[config.mk]
export PLATFORM = asap7
export DESIGN_NAME = ahb_lite_slave_mux
export DESIGN_NICKNAME = d
export VERILOG_FILES = /design/src/rtl/ahb_pkg.sv /design/src/rtl/ahb_default_slave.sv /design/src/rtl/ahb_lite_slave_mux.sv
export SDC_FILE = /design/constraint.sdc
export NUM_CORES = 1
export LEC_CHECK = 0
export ABC_AREA = 1
export ABC_CLOCK_PERIOD_IN_PS = 600
export BUFFER_PORTS_ARGS = -buffer_cell BUFx4_ASAP7_75t_R
export CORE_UTILIZATION = 42
export CORNER = BC
export CTS_BUF_LIST = BUFx16f_ASAP7_75t_R
export DETAILED_ROUTE_END_ITERATION = 10
export PLACE_DENSITY = 0.95
export SLEW_MARGIN = 40
export SYNTH_ARGS = -nofsm -noshare
export SYNTH_HDL_FRONTEND = slang
export SYNTH_SLANG_ARGS = --single-unit
[constraint.sdc]
# times in ps, capacitances in fF
create_clock -name clk -period 600 [get_ports clk]
set_input_delay 120 -clock clk [delete_from_list [all_inputs] [get_ports clk]]
set_output_delay 120 -clock clk [all_outputs]
set_load 0.5 [all_outputs]
[src/rtl/ahb_pkg.sv]
// Shared AHB-Lite types and helpers for the slave mux slice.
package ahb_pkg;

    localparam int unsigned ADDR_W    = 32;
    localparam int unsigned DATA_W    = 32;
    localparam int unsigned SEL_IDX_W = 3;
    localparam int unsigned CNT_W     = 8;

    typedef enum logic [1:0] {
        HTRANS_IDLE   = 2'd0,
        HTRANS_BUSY   = 2'd1,
        HTRANS_NONSEQ = 2'd2,
        HTRANS_SEQ    = 2'd3
    } htrans_t;

    typedef enum logic [1:0] {
        HRESP_OKAY  = 2'd0,
        HRESP_ERROR = 2'd1,
        HRESP_RETRY = 2'd2,
        HRESP_SPLIT = 2'd3
    } hresp_t;

    typedef enum logic [1:0] {
        DS_IDLE = 2'd0,
        DS_ERR1 = 2'd1,
        DS_ERR2 = 2'd2
    } dflt_state_t;

    // Data-phase selection captured from the address phase
    typedef struct packed {
        logic                 valid;
        logic [SEL_IDX_W-1:0] idx;
    } dsel_t;

    // Saturating increment used by the error counter
    function automatic logic [CNT_W-1:0] sat_inc(input logic [CNT_W-1:0] v);
        return (&v) ? v : v + CNT_W'(1);
    endfunction

endpackage

[src/rtl/ahb_default_slave.sv]
// Default slave: two-cycle ERROR for unmapped active transfers, plus error counter.
module ahb_default_slave
    import ahb_pkg::*;
(
    input  logic             clk,
    input  logic             rst_n,
    input  logic             sel_none,
    input  logic [1:0]       htrans,
    input  logic             hready,
    output logic             dflt_hready,
    output logic             dflt_err,
    output logic [CNT_W-1:0] err_count
);

    dflt_state_t      state_q, state_d;
    logic             hready_q, hready_d;
    logic             err_q, err_d;
    logic [CNT_W-1:0] cnt_q, cnt_d;
    logic             start_err;

    assign start_err = hready && sel_none &&
                       ((htrans == HTRANS_NONSEQ) || (htrans == HTRANS_SEQ));

    // Next state, counter and response outputs decoded from the next state
    always_comb begin
        state_d = state_q;
        cnt_d   = cnt_q;
        case (state_q)
            DS_IDLE: if (start_err) state_d = DS_ERR1;
            DS_ERR1: state_d = DS_ERR2;
            DS_ERR2: state_d = start_err ? DS_ERR1 : DS_IDLE;
            default: state_d = DS_IDLE;
        endcase
        if ((state_d == DS_ERR1) && (state_q != DS_ERR1)) begin
            cnt_d = sat_inc(cnt_q);
        end
        hready_d = (state_d != DS_ERR1);
        err_d    = (state_d != DS_IDLE);
    end

    // State and registered outputs
    always_ff @(posedge clk) begin
        if (!rst_n) begin
            state_q  <= DS_IDLE;
            hready_q <= 1'b1;
            err_q    <= 1'b0;
            cnt_q    <= '0;
        end else begin
            state_q  <= state_d;
            hready_q <= hready_d;
            err_q    <= err_d;
            cnt_q    <= cnt_d;
        end
    end

    assign dflt_hready = hready_q;
    assign dflt_err    = err_q;
    assign err_count   = cnt_q;

endmodule

[src/rtl/ahb_lite_slave_mux.sv]
// AHB-Lite address decoder and response mux fanning one master out to NSLAVES slaves.
module ahb_lite_slave_mux
    import ahb_pkg::*;
#(
    parameter int unsigned              NSLAVES = 2,
    parameter logic [NSLAVES*32-1:0]    BASE    = {32'h8000_0000, 32'h0000_0000},
    parameter logic [NSLAVES*32-1:0]    MASK    = {32'hF000_0000, 32'hFFFF_0000}
) (
    input  logic                    clk,
    input  logic                    rst_n,
    input  logic [ADDR_W-1:0]       HADDR,
    input  logic [1:0]              HTRANS,
    output logic                    HREADY,
    output logic [DATA_W-1:0]       HRDATA,
    output logic [1:0]              HRESP,
    output logic [NSLAVES-1:0]      HSEL_S,
    input  logic [NSLAVES-1:0]      HREADYOUT_S,
    input  logic [NSLAVES*32-1:0]   HRDATA_S,
    input  logic [NSLAVES*2-1:0]    HRESP_S,
    output logic [CNT_W-1:0]        err_count
);

    logic                 match_any;
    logic [SEL_IDX_W-1:0] win_idx;
    dsel_t                dsel_q, dsel_d;
    logic                 slv_ready;
    logic [DATA_W-1:0]    slv_rdata;
    logic [1:0]           slv_resp;
    logic                 dflt_hready;
    logic                 dflt_err;

    // Address decode; descending scan so the lowest matching index wins
    always_comb begin
        match_any = 1'b0;
        win_idx   = '0;
        HSEL_S    = '0;
        for (int i = int'(NSLAVES) - 1; i >= 0; i--) begin
            if ((HADDR & MASK[32*i +: 32]) == BASE[32*i +: 32]) begin
                match_any = 1'b1;
                win_idx   = SEL_IDX_W'(i);
                HSEL_S    = '0;
                HSEL_S[i] = 1'b1;
            end
        end
    end

    // Selection advances into the data phase only when the bus is ready
    always_comb begin
        dsel_d = dsel_q;
        if (HREADY) begin
            dsel_d.valid = match_any;
            dsel_d.idx   = win_idx;
        end
    end

    // Data-phase selection register
    always_ff @(posedge clk) begin
        if (!rst_n) begin
            dsel_q <= '0;
        end else begin
            dsel_q <= dsel_d;
        end
    end

    // Pick the data-phase slave's response signals
    always_comb begin
        slv_ready = 1'b1;
        slv_rdata = '0;
        slv_resp  = HRESP_OKAY;
        for (int i = 0; i < int'(NSLAVES); i++) begin
            if (dsel_q.idx == SEL_IDX_W'(i)) begin
                slv_ready = HREADYOUT_S[i];
                slv_rdata = HRDATA_S[32*i +: 32];
                slv_resp  = HRESP_S[2*i +: 2];
            end
        end
    end

    // Final response mux: selected slave or the built-in default slave
    always_comb begin
        if (dsel_q.valid) begin
            HREADY = slv_ready;
            HRDATA = slv_rdata;
            HRESP  = slv_resp;
        end else begin
            HREADY = dflt_hready;
            HRDATA = '0;
            HRESP  = dflt_err ? HRESP_ERROR : HRESP_OKAY;
        end
    end

    ahb_default_slave u_dflt (
        .clk         (clk),
        .rst_n       (rst_n),
        .sel_none    (!match_any),
        .htrans      (HTRANS),
        .hready      (HREADY),
        .dflt_hready (dflt_hready),
        .dflt_err    (dflt_err),
        .err_count   (err_count)
    );

endmodule
==> results.json, run 1 <==
{
  "synth.top_cell.area_share_pct": 35.2,
  "fp-row-count": 25,
  "cp_max_fo": 33,
  "grt_usage_pct": 9.54,
  "synth_area_um2": 20.3,
  "die_area_um2": 80.1,
  "tns_ps": 0,
  "reg2reg_from": "dsel_q[0]",
  "arrival_ps": 223,
  "worst_pin_slew_ps": 161,
  "cts.clk_slew.worst_paths_ps": 7,
  "multi_input_area_um2": 14.6,
  "drt-m2-wl_um": 208,
  "coreArea_um2": 46.7,
  "cts_buffers": 3,
  "vias": 2169,
  "grt_pass1_wl_um": 959,
  "io_pins": 151,
  "yosys.cell_types.count": 20,
  "route.m3.wl_um": 267,
  "drive_above_1_share_pct": 73.5,
  "clk_path_buf_depth": 2,
  "root_buffer": "BUFx16f",
  "hold_end": "u_dflt.state_q[1]",
  "switching_share_pct": 23.0,
  "hpwl_um": 543,
  "vias_per_cell": 6.03,
  "r2r_end": "u_dflt.err_count[0]",
  "worst-setup-path-type": "flop to output port",
  "ys_seq_elements": 14,
  "drt_iter0_markers": 17,
  "fin_crit_sh_pct": 57.2,
  "syn_to_final_growth_pct": 77.3,
  "setup_slack_ps": 257,
  "hold_path.class": "flop to flop",
  "pwr-share-comb_pct": 31.3,
  "wl_per_cell_um": 1.78,
  "gp_congestion": 0.511,
  "yosys.area.top_type": "OA21x2",
  "ctsHoldBuffers": 0,
  "m3_usage_pct": 17.5,
  "r2r_setup_slack_ps": 357,
  "port_buffers": 133,
  "power.internal_mw": 0.114,
  "grtUsagem4_pct": 4.30,
  "syn_inst": 180,
  "whs_ps": 35.8,
  "hold_viol": 0,
  "finalMaxSlewViolations": 0,
  "ant_nets": 0,
  "clkPwrFrac_pct": 42.3,
  "seq_area_frac_synth_pct": 20.1,
  "cts_htree_levels": 1,
  "busiest_layer": "M2",
  "min_from": "u_dflt.state_q[1]",
  "drv_cap": 0,
  "startpoint": "dsel_q[3]",
  "fin_crit_ps": 343,
  "endpoint_kind": "output port",
  "synthesis.nets": 286,
  "rsz0062_at_grt": "no",
  "irDropWorstVdd_mv": 1.48,
  "status": "finished, final reports clean",
  "grt_max_degree": 37,
  "drcViolationCount": 0,
  "clock_skew_ps": 1.41,
  "cts_tree": "done",
  "max_freq_mhz": 2910,
  "leakagePower_nw": 28.1,
  "dieWidth_um": 8.95,
  "grt_pass1_vias": 2101,
  "preCtsSetupSlack_ps": 275,
  "gr-total-overflow": 0,
  "powerDensity_nw_per_um2": 4100,
  "cp-start-kind": "flop",
  "start_util_pct": 43.5,
  "relSlewSlack_pct": 49.7,
  "post_synth.cell_area_avg_um2": 0.113,
  "yosys_warnings": 1,
  "synth_area_leaders": "OA21x2 (35%), DFFHQNx1 (20%), NOR2x1 (6.9%)",
  "wl_m4_um": 90,
  "nFillCells": 265,
  "worstHoldPathCells": 1,
  "setup_violations": 0,
  "cts.sink_count": 14,
  "crit_required_ps": 480,
  "m2_usage_pct": 18.9,
  "worstRegToRegCells": 9,
  "first_pass_iters": 4,
  "wl_um": 641,
  "die_h_um": 8.95,
  "p_sw_mw": 0.0339,
  "clock_latency_ps": 28,
  "power_frac_seq_pct": 26.5,
  "antenna_cells": 0,
  "num-nets-final": 417,
  "cts_resized": 0,
  "postCtsSetupBuffers": 0,
  "regArea_um2": 4.08
}
power groups by stage:
stage / Combinational (mW) / Clock [mW] / Sequential, mW
4_1_cts: 0.0464 / 0.0627 / 0.0391
5_1_grt: 0.0478 / 0.0637 / 0.0391
3_5_place_dp: 0.0463 / 0 / 0.0397
3_3_place_gp: 0.0433 / 0 / 0.0411
2_1_floorplan: 0.0193 / 0 / 0.0392
6_report: 0.0461 / 0.0624 / 0.0391
metrics by stage:
stage | power [mW] | utilization (%) | cells | cell area, um^2
after floorplan | 0.0585 | - | 180 | 20.3
after global placement | 0.0844 | 74.0 | 353 | 34.5
after detailed placement | 0.0860 | 74.9 | 356 | 35.0
after CTS | 0.148 | 77.1 | 360 | 36.0
after global routing | 0.151 | 77.1 | 360 | 36.0
final | 0.148 | 77.1 | 360 | 36.0
final cells by class:
cell class,count,share of cell area [%]
inverter,16,2.15
timing repair buffer,136,38.9
clock inverter,1,0.162
sequential,14,11.3
multi-input combinational,140,40.7
tap,50,4.05
clock buffer,3,2.67
kinds of logic (layout without fill, tap and decap cells):
| kind of cell | count (synthesis) | count (layout) | share of synthesized area (%) |
|---|---|---|---|
| AOI/OAI and AO/OA | 90 | 90 | 46.7 |
| buffers and inverters | 26 | 156 | 7.76 |
| DFF | 14 | 14 | 20.1 |
| xor gates and xnor gates | 5 | 5 | 3.95 |
| and+or+nand+nor | 45 | 45 | 21.5 |
cell usage after synthesis:
cell type / count
XOR2x2: 5
NOR2x1: 16
OR2x2: 1
AND2x2: 5
AO21x1: 1
AOI21x1: 11
NAND3x1: 1
NOR2x2: 3
DFFHQNx1: 14
BUFx2: 9
INVx1: 15
AND3x1: 1
AND2x4: 1
BUFx6f: 1
OA21x2: 70
NAND2x2: 2
INVx6: 1
OAI21x1: 7
AOI22x1: 1
NAND2x1: 15
sequential cells by signal (all words and copies together) (netlist names):
| signal | count |
|---|---|
| u_dflt.state_q | 2 |
| dsel_q | 2 |
| u_dflt.err_count | 8 |
| u_dflt.dflt_err | 1 |
| u_dflt.dflt_hready | 1 |
layer usage:
layer	vias to the layer above	part of all wire [%]
M7	-	0
M3	172	42
M2	1062	32
M6	0	0
M1	866	-
M4	69	14
M5	0	12
cell usage in the layout (no fill, tap or decap), types with 5 or more instances in the layout:
master,netlist,final
AND2x2,5,5
AOI21x1,11,11
BUFx4,0,133
DFFHQNx1,14,14
INVx1,15,15
NAND2x1,15,15
NOR2x1,16,16
OA21x2,70,70
OAI21x1,7,7
XOR2x2,5,5
how the worst max path moves through the flow:
stage | to | slack, ps
after floorplan | HSEL_S[0] | 313
after global placement | HREADY | 259
final | HRDATA[26] | 257
after detailed placement | HSEL_S[0] | 275
after CTS | HRDATA[24] | 259
after global routing | HRDATA[26] | 251
critical path, stage by stage, from the launching register on:
cell and delay [ps]:
DFFHQNx1 49, INVx1 77, OA21x2 30, OA21x2 16, BUFx4 17
Power figures use the tool's default switching activity.
==> run 2, diff against run 1 <==
--- a/config.mk
+++ b/config.mk
@@ -6,13 +6,13 @@
 export NUM_CORES = 1
 export LEC_CHECK = 0
 export ABC_AREA = 1
-export ABC_CLOCK_PERIOD_IN_PS = 600
+export ABC_CLOCK_PERIOD_IN_PS = 340
 export BUFFER_PORTS_ARGS = -buffer_cell BUFx4_ASAP7_75t_R
-export CORE_UTILIZATION = 42
+export CORE_UTILIZATION = 39
 export CORNER = BC
 export CTS_BUF_LIST = BUFx16f_ASAP7_75t_R
 export DETAILED_ROUTE_END_ITERATION = 10
-export PLACE_DENSITY = 0.95
+export PLACE_DENSITY = 0.92
 export SLEW_MARGIN = 40
 export SYNTH_ARGS = -nofsm -noshare
 export SYNTH_HDL_FRONTEND = slang
==> constraint.sdc (replaced) <==
# times in ps, capacitances in fF
create_clock -name clk -period 340 [get_ports clk]
set_input_delay 68 -clock clk [delete_from_list [all_inputs] [get_ports clk]]
set_output_delay 68 -clock clk [all_outputs]
set_load 0.5 [all_outputs]
==> results.json, run 2 (synthesized netlist as in run 1, its figures left out) <==
{
  "fin_crit_ps": 251,
  "antenna_cells": 0,
  "hold_end": "u_dflt.state_q[1]",
  "cts.sink_count": 14,
  "gp_congestion": 0.511,
  "largest_reg_flops": 8,
  "num-nets-final": 416,
  "die_h_um": 9.21,
  "vias_per_cell": 6.04,
  "clk_path_buf_depth": 2,
  "grt_max_degree": 37,
  "worstRegToRegCells": 8,
  "grt_pass1_vias": 2118,
  "route.m3.wl_um": 254,
  "reg2reg_from": "dsel_q[0]",
  "fin_crit_sh_pct": 74.0,
  "max_freq_mhz": 3980,
  "tns_ps": 0,
  "dieWidth_um": 9.21,
  "ant_nets": 0,
  "drcViolationCount": 0,
  "mostFrequentLayoutCell": "BUFx4",
  "clock_skew_ps": 1.08,
  "post_dp_cell_area_um2": 34.8,
  "r2r_end": "u_dflt.err_count[4]",
  "clock_latency_ps": 28,
  "drt_iter0_markers": 28,
  "r2r_setup_slack_ps": 112,
  "fin_util_pct": 71.0,
  "fp-row-count": 26,
  "port_buffers": 133,
  "worstHoldPathCells": 1,
  "grt_usage_pct": 8.92,
  "whs_ps": 37.5,
  "powerDensity_nw_per_um2": 7210,
  "postCtsSetupBuffers": 0,
  "min_from": "u_dflt.state_q[1]",
  "grt_pass1_wl_um": 982,
  "relSlewSlack_pct": 75.4,
  "arrival_ps": 183,
  "maxUsedRoutingLayer": "M5",
  "wl_um": 598,
  "cts_tree": "done",
  "leakagePower_nw": 27.6,
  "final_area_um2": 35.8,
  "endpoint_kind": "output port",
  "ctsHoldBuffers": 0,
  "wl_m4_um": 65,
  "hold_viol": 0,
  "wl_per_cell_um": 1.66,
  "hpwl_um": 496,
  "cts_htree_levels": 1,
  "status": "finished, final reports clean",
  "gr-total-overflow": 0,
  "finalMaxSlewViolations": 0,
  "worst_pin_slew_ps": 78.8,
  "syn_to_final_growth_pct": 76.3,
  "io_pins": 151,
  "cts.clk_slew.worst_paths_ps": 7,
  "cts_resized": 0,
  "irDropWorstVdd_mv": 2.63,
  "crit_required_ps": 272,
  "vias": 2180,
  "cp-start-kind": "flop",
  "setup_violations": 0,
  "drive_above_1_share_pct": 73.5,
  "setup_slack_ps": 88.5,
  "coreArea_um2": 50.4,
  "drv_cap": 0,
  "rsz0062_at_grt": "no",
  "final_cell_mix": "BUFx4 (133), OA21x2 (70), NOR2x1 (16), INVx1 (15), NAND2x1 (15)",
  "hold_path.class": "flop to flop",
  "preCtsSetupSlack_ps": 108,
  "cp_max_fo": 33,
  "die_area_um2": 84.9,
  "worst-setup-path-type": "flop to output port",
  "first_pass_iters": 2,
  "cts_buffers": 3,
  "start_util_pct": 40.3,
  "drt-m2-wl_um": 206,
  "root_buffer": "BUFx16f"
}
run 2: changes by cell type in the layout (fill, tap and decap cells not counted), sizes merged:
cell / delta
BUF: -1
run 2: layout make-up:
cell class	instances	area [um^2]
Multi-Input combinational cell	140	14.6
Fill cell	255	14.6
Timing Repair Buffer	135	13.7
Sequential cell	14	4.08
Tap cell	52	1.52
Clock buffer	3	0.962
Inverter	16	0.773
Clock inverter	1	0.0583
run 2: worst max path at each step:
| stage | startpoint | endpoint | slack (ps) | depth (start not counted) |
|---|---|---|---|---|
| 4_1_cts | dsel_q[3] | HRDATA[21] | 91 | 5 |
| 3_3_place_gp | dsel_q[0] | u_dflt.err_count[6] | 109 | 8 |
| 5_1_grt | dsel_q[3] | HRDATA[22] | 83 | 5 |
| 6_report | dsel_q[3] | HRDATA[22] | 89 | 5 |
| 3_5_place_dp | dsel_q[0] | u_dflt.err_count[4] | 108 | 8 |
| 2_1_floorplan | HADDR[28] | u_dflt.err_count[0] | 143 | 8 |
run 2: routing by layer:
| layer | up-vias | track usage, % |
|---|---|---|
| M1 | 864 | - |
| M3 | 171 | 16.0 |
| M6 | 0 | 0 |
| M2 | 1063 | 18.0 |
| M4 | 82 | 3.90 |
| M5 | 0 | 6.16 |
| M7 | - | 0 |
run 2: per-stage QoR:
stage / power (mW) / cells
after floorplan: 0.103 / 180
after global placement: 0.149 / 357
after detailed placement: 0.149 / 357
after CTS: 0.259 / 361
after global routing: 0.264 / 361
final: 0.258 / 361
run 2: where the power goes:
group / total [mW] / switching [mW] / internal [mW]
logic: 0.0793 / 0.0282 / 0.0511
clock network: 0.110 / 0.0288 / 0.0812
registers: 0.0685 / 0.00225 / 0.0663
total: 0.258 / 0.0592 / 0.199
run 2: worst max-delay path, cell delays in order, from the launching register on:
cell and delay, ps:
DFFHQNx1 49, INVx1 11, BUFx3 33, OA21x2 23, OA21x2 16, BUFx4 17
==> run 3, diff against run 2 <==
--- a/config.mk
+++ b/config.mk
@@ -6,7 +6,7 @@
 export NUM_CORES = 1
 export LEC_CHECK = 0
 export ABC_AREA = 1
-export ABC_CLOCK_PERIOD_IN_PS = 340
+export ABC_CLOCK_PERIOD_IN_PS = 260
 export BUFFER_PORTS_ARGS = -buffer_cell BUFx4_ASAP7_75t_R
 export CORE_UTILIZATION = 39
 export CORNER = BC
==> constraint.sdc (replaced) <==
# times in ps, capacitances in fF
create_clock -name clk -period 260 [get_ports clk]
set_input_delay 52 -clock clk [delete_from_list [all_inputs] [get_ports clk]]
set_output_delay 52 -clock clk [all_outputs]
set_load 0.5 [all_outputs]
==> results.json, run 3 (synthesized netlist as in run 1, its figures left out) <==
{
  "first_pass_iters": 3,
  "antenna_cells": 0,
  "min_from": "u_dflt.state_q[1]",
  "arrival_ps": 186,
  "drv_cap": 0,
  "hpwl_um": 510,
  "ant_nets": 0,
  "p_sw_mw": 0.0772,
  "cts_htree_levels": 1,
  "final_cell_mix": "BUFx4 (133), OA21x2 (70), NOR2x1 (16), INVx1 (15), NAND2x1 (15)",
  "mostFrequentLayoutCell": "BUFx4",
  "relSlewSlack_pct": 74.8,
  "cts_tree": "done",
  "endpoint_kind": "output port",
  "wl_um": 606,
  "io_pins": 151,
  "cp_max_fo": 33,
  "clock_skew_ps": 1.23,
  "power.internal_mw": 0.260,
  "finalMaxSlewViolations": 0,
  "drcViolationCount": 0,
  "leakagePower_nw": 27.7,
  "worstRegToRegCells": 8,
  "hold_end": "u_dflt.state_q[1]",
  "clock_latency_ps": 28,
  "max_freq_mhz": 4200,
  "die_area_um2": 84.9,
  "cts_resized": 0,
  "hold_viol": 0,
  "cts.sink_count": 14,
  "grt_pass1_wl_um": 978,
  "ctsHoldBuffers": 0,
  "pwr-share-comb_pct": 30.9,
  "worstHoldPathCells": 1,
  "grt_max_degree": 37,
  "grt_pass1_vias": 2148,
  "port_buffers": 133,
  "vias": 2117,
  "switching_share_pct": 22.9,
  "drive_above_1_share_pct": 73.5,
  "hold_path.class": "flop to flop",
  "fp-row-count": 26,
  "worst_pin_slew_ps": 80.5,
  "cts.clk_slew.worst_paths_ps": 7,
  "wl_per_cell_um": 1.67,
  "coreArea_um2": 50.4,
  "start_util_pct": 40.3,
  "status": "finished, final reports clean",
  "largest_reg_flops": 8,
  "vias_per_cell": 5.85,
  "syn_to_final_growth_pct": 76.7,
  "rsz0062_at_grt": "no",
  "r2r_setup_slack_ps": 45,
  "reg2reg_from": "dsel_q[0]",
  "cp-start-kind": "flop",
  "cts_buffers": 3,
  "r2r_end": "u_dflt.err_count[5]",
  "gr-total-overflow": 0,
  "setup_violations": 0,
  "fin_crit_ps": 238,
  "fin_crit_sh_pct": 91.6,
  "drt_iter0_markers": 37,
  "grt_usage_pct": 8.76,
  "irDropWorstVdd_mv": 3.41,
  "crit_required_ps": 208,
  "root_buffer": "BUFx16f",
  "dieWidth_um": 9.21,
  "clk_path_buf_depth": 2,
  "powerDensity_nw_per_um2": 9410,
  "clkPwrFrac_pct": 42.5,
  "total_power_mw": 0.337,
  "num-nets-final": 417,
  "die_h_um": 9.21,
  "postCtsSetupBuffers": 0,
  "tns_ps": 0,
  "whs_ps": 36.0,
  "power_frac_seq_pct": 26.6,
  "nFillCells": 251,
  "gp_congestion": 0.504,
  "worst-setup-path-type": "flop to output port"
}
[run 3: cell types whose count changed in the layout (fill, tap and decap cells not counted), sizes merged]
cell	delta
BUF	+1
[run 3: power groups by stage]
stage / logic, mW / clock network [mW] / registers (mW)
after floorplan: 0.0445 / 0 / 0.0906
after global placement: 0.104 / 0 / 0.0912
after detailed placement: 0.105 / 0 / 0.0913
after CTS: 0.105 / 0.144 / 0.0898
after global routing: 0.108 / 0.146 / 0.0900
final: 0.104 / 0.143 / 0.0898
[run 3: critical path, cell delays in order (launching register included)]
cell      delay [ps]
DFFHQNx1          50
INVx1             11
BUFx3             30
OA21x2            23
OA21x2            15
BUFx4             17
[run 3: layout make-up]
class	instances	area (um^2)	area share, %
well taps	52	1.52	4.23
inverters	16	0.773	2.15
clock buffers	3	0.962	2.68
repair buffers	136	13.8	38.6
clock inverters	1	0.0583	0.163
multi-input cells	140	14.6	40.8
flip-flops and latches	14	4.08	11.4
[run 3: worst max-delay path by stage]
stage | startpoint | cells after the start | slack, ps | end
global route | dsel_q[3] | 5 | 18 | HRDATA[27]
global placement | dsel_q[0] | 8 | 45 | u_dflt.err_count[6]
floorplan | u_dflt.err_count[0] | 8 | 65 | u_dflt.err_count[0]
finish | dsel_q[3] | 5 | 22 | HRDATA[23]
detailed placement | dsel_q[0] | 8 | 42 | u_dflt.err_count[3]
CTS | dsel_q[3] | 5 | 28 | HRDATA[11]
[run 3: through the flow]
step                      std cells  setup WS, ps  util [%]  instance area, um^2
after floorplan                 180          64.5         -                 20.3
after global placement          358          45.0      69.1                 34.8
after detailed placement        358          41.8      69.1                 34.8
after CTS                       362          27.6      71.1                 35.9
after global routing            362          17.6      71.1                 35.9
final                           362          21.9      71.1                 35.9
[run 3: layer usage]
layer | vias to the layer above | wire length (um) | GRT usage [%]
M7 | - | 0 | 0
M6 | 0 | 0 | 0
M5 | 0 | 73 | 6.06
M4 | 81 | 58 | 3.09
M3 | 156 | 261 | 16.4
M2 | 1014 | 212 | 17.5
M1 | 866 | - | -
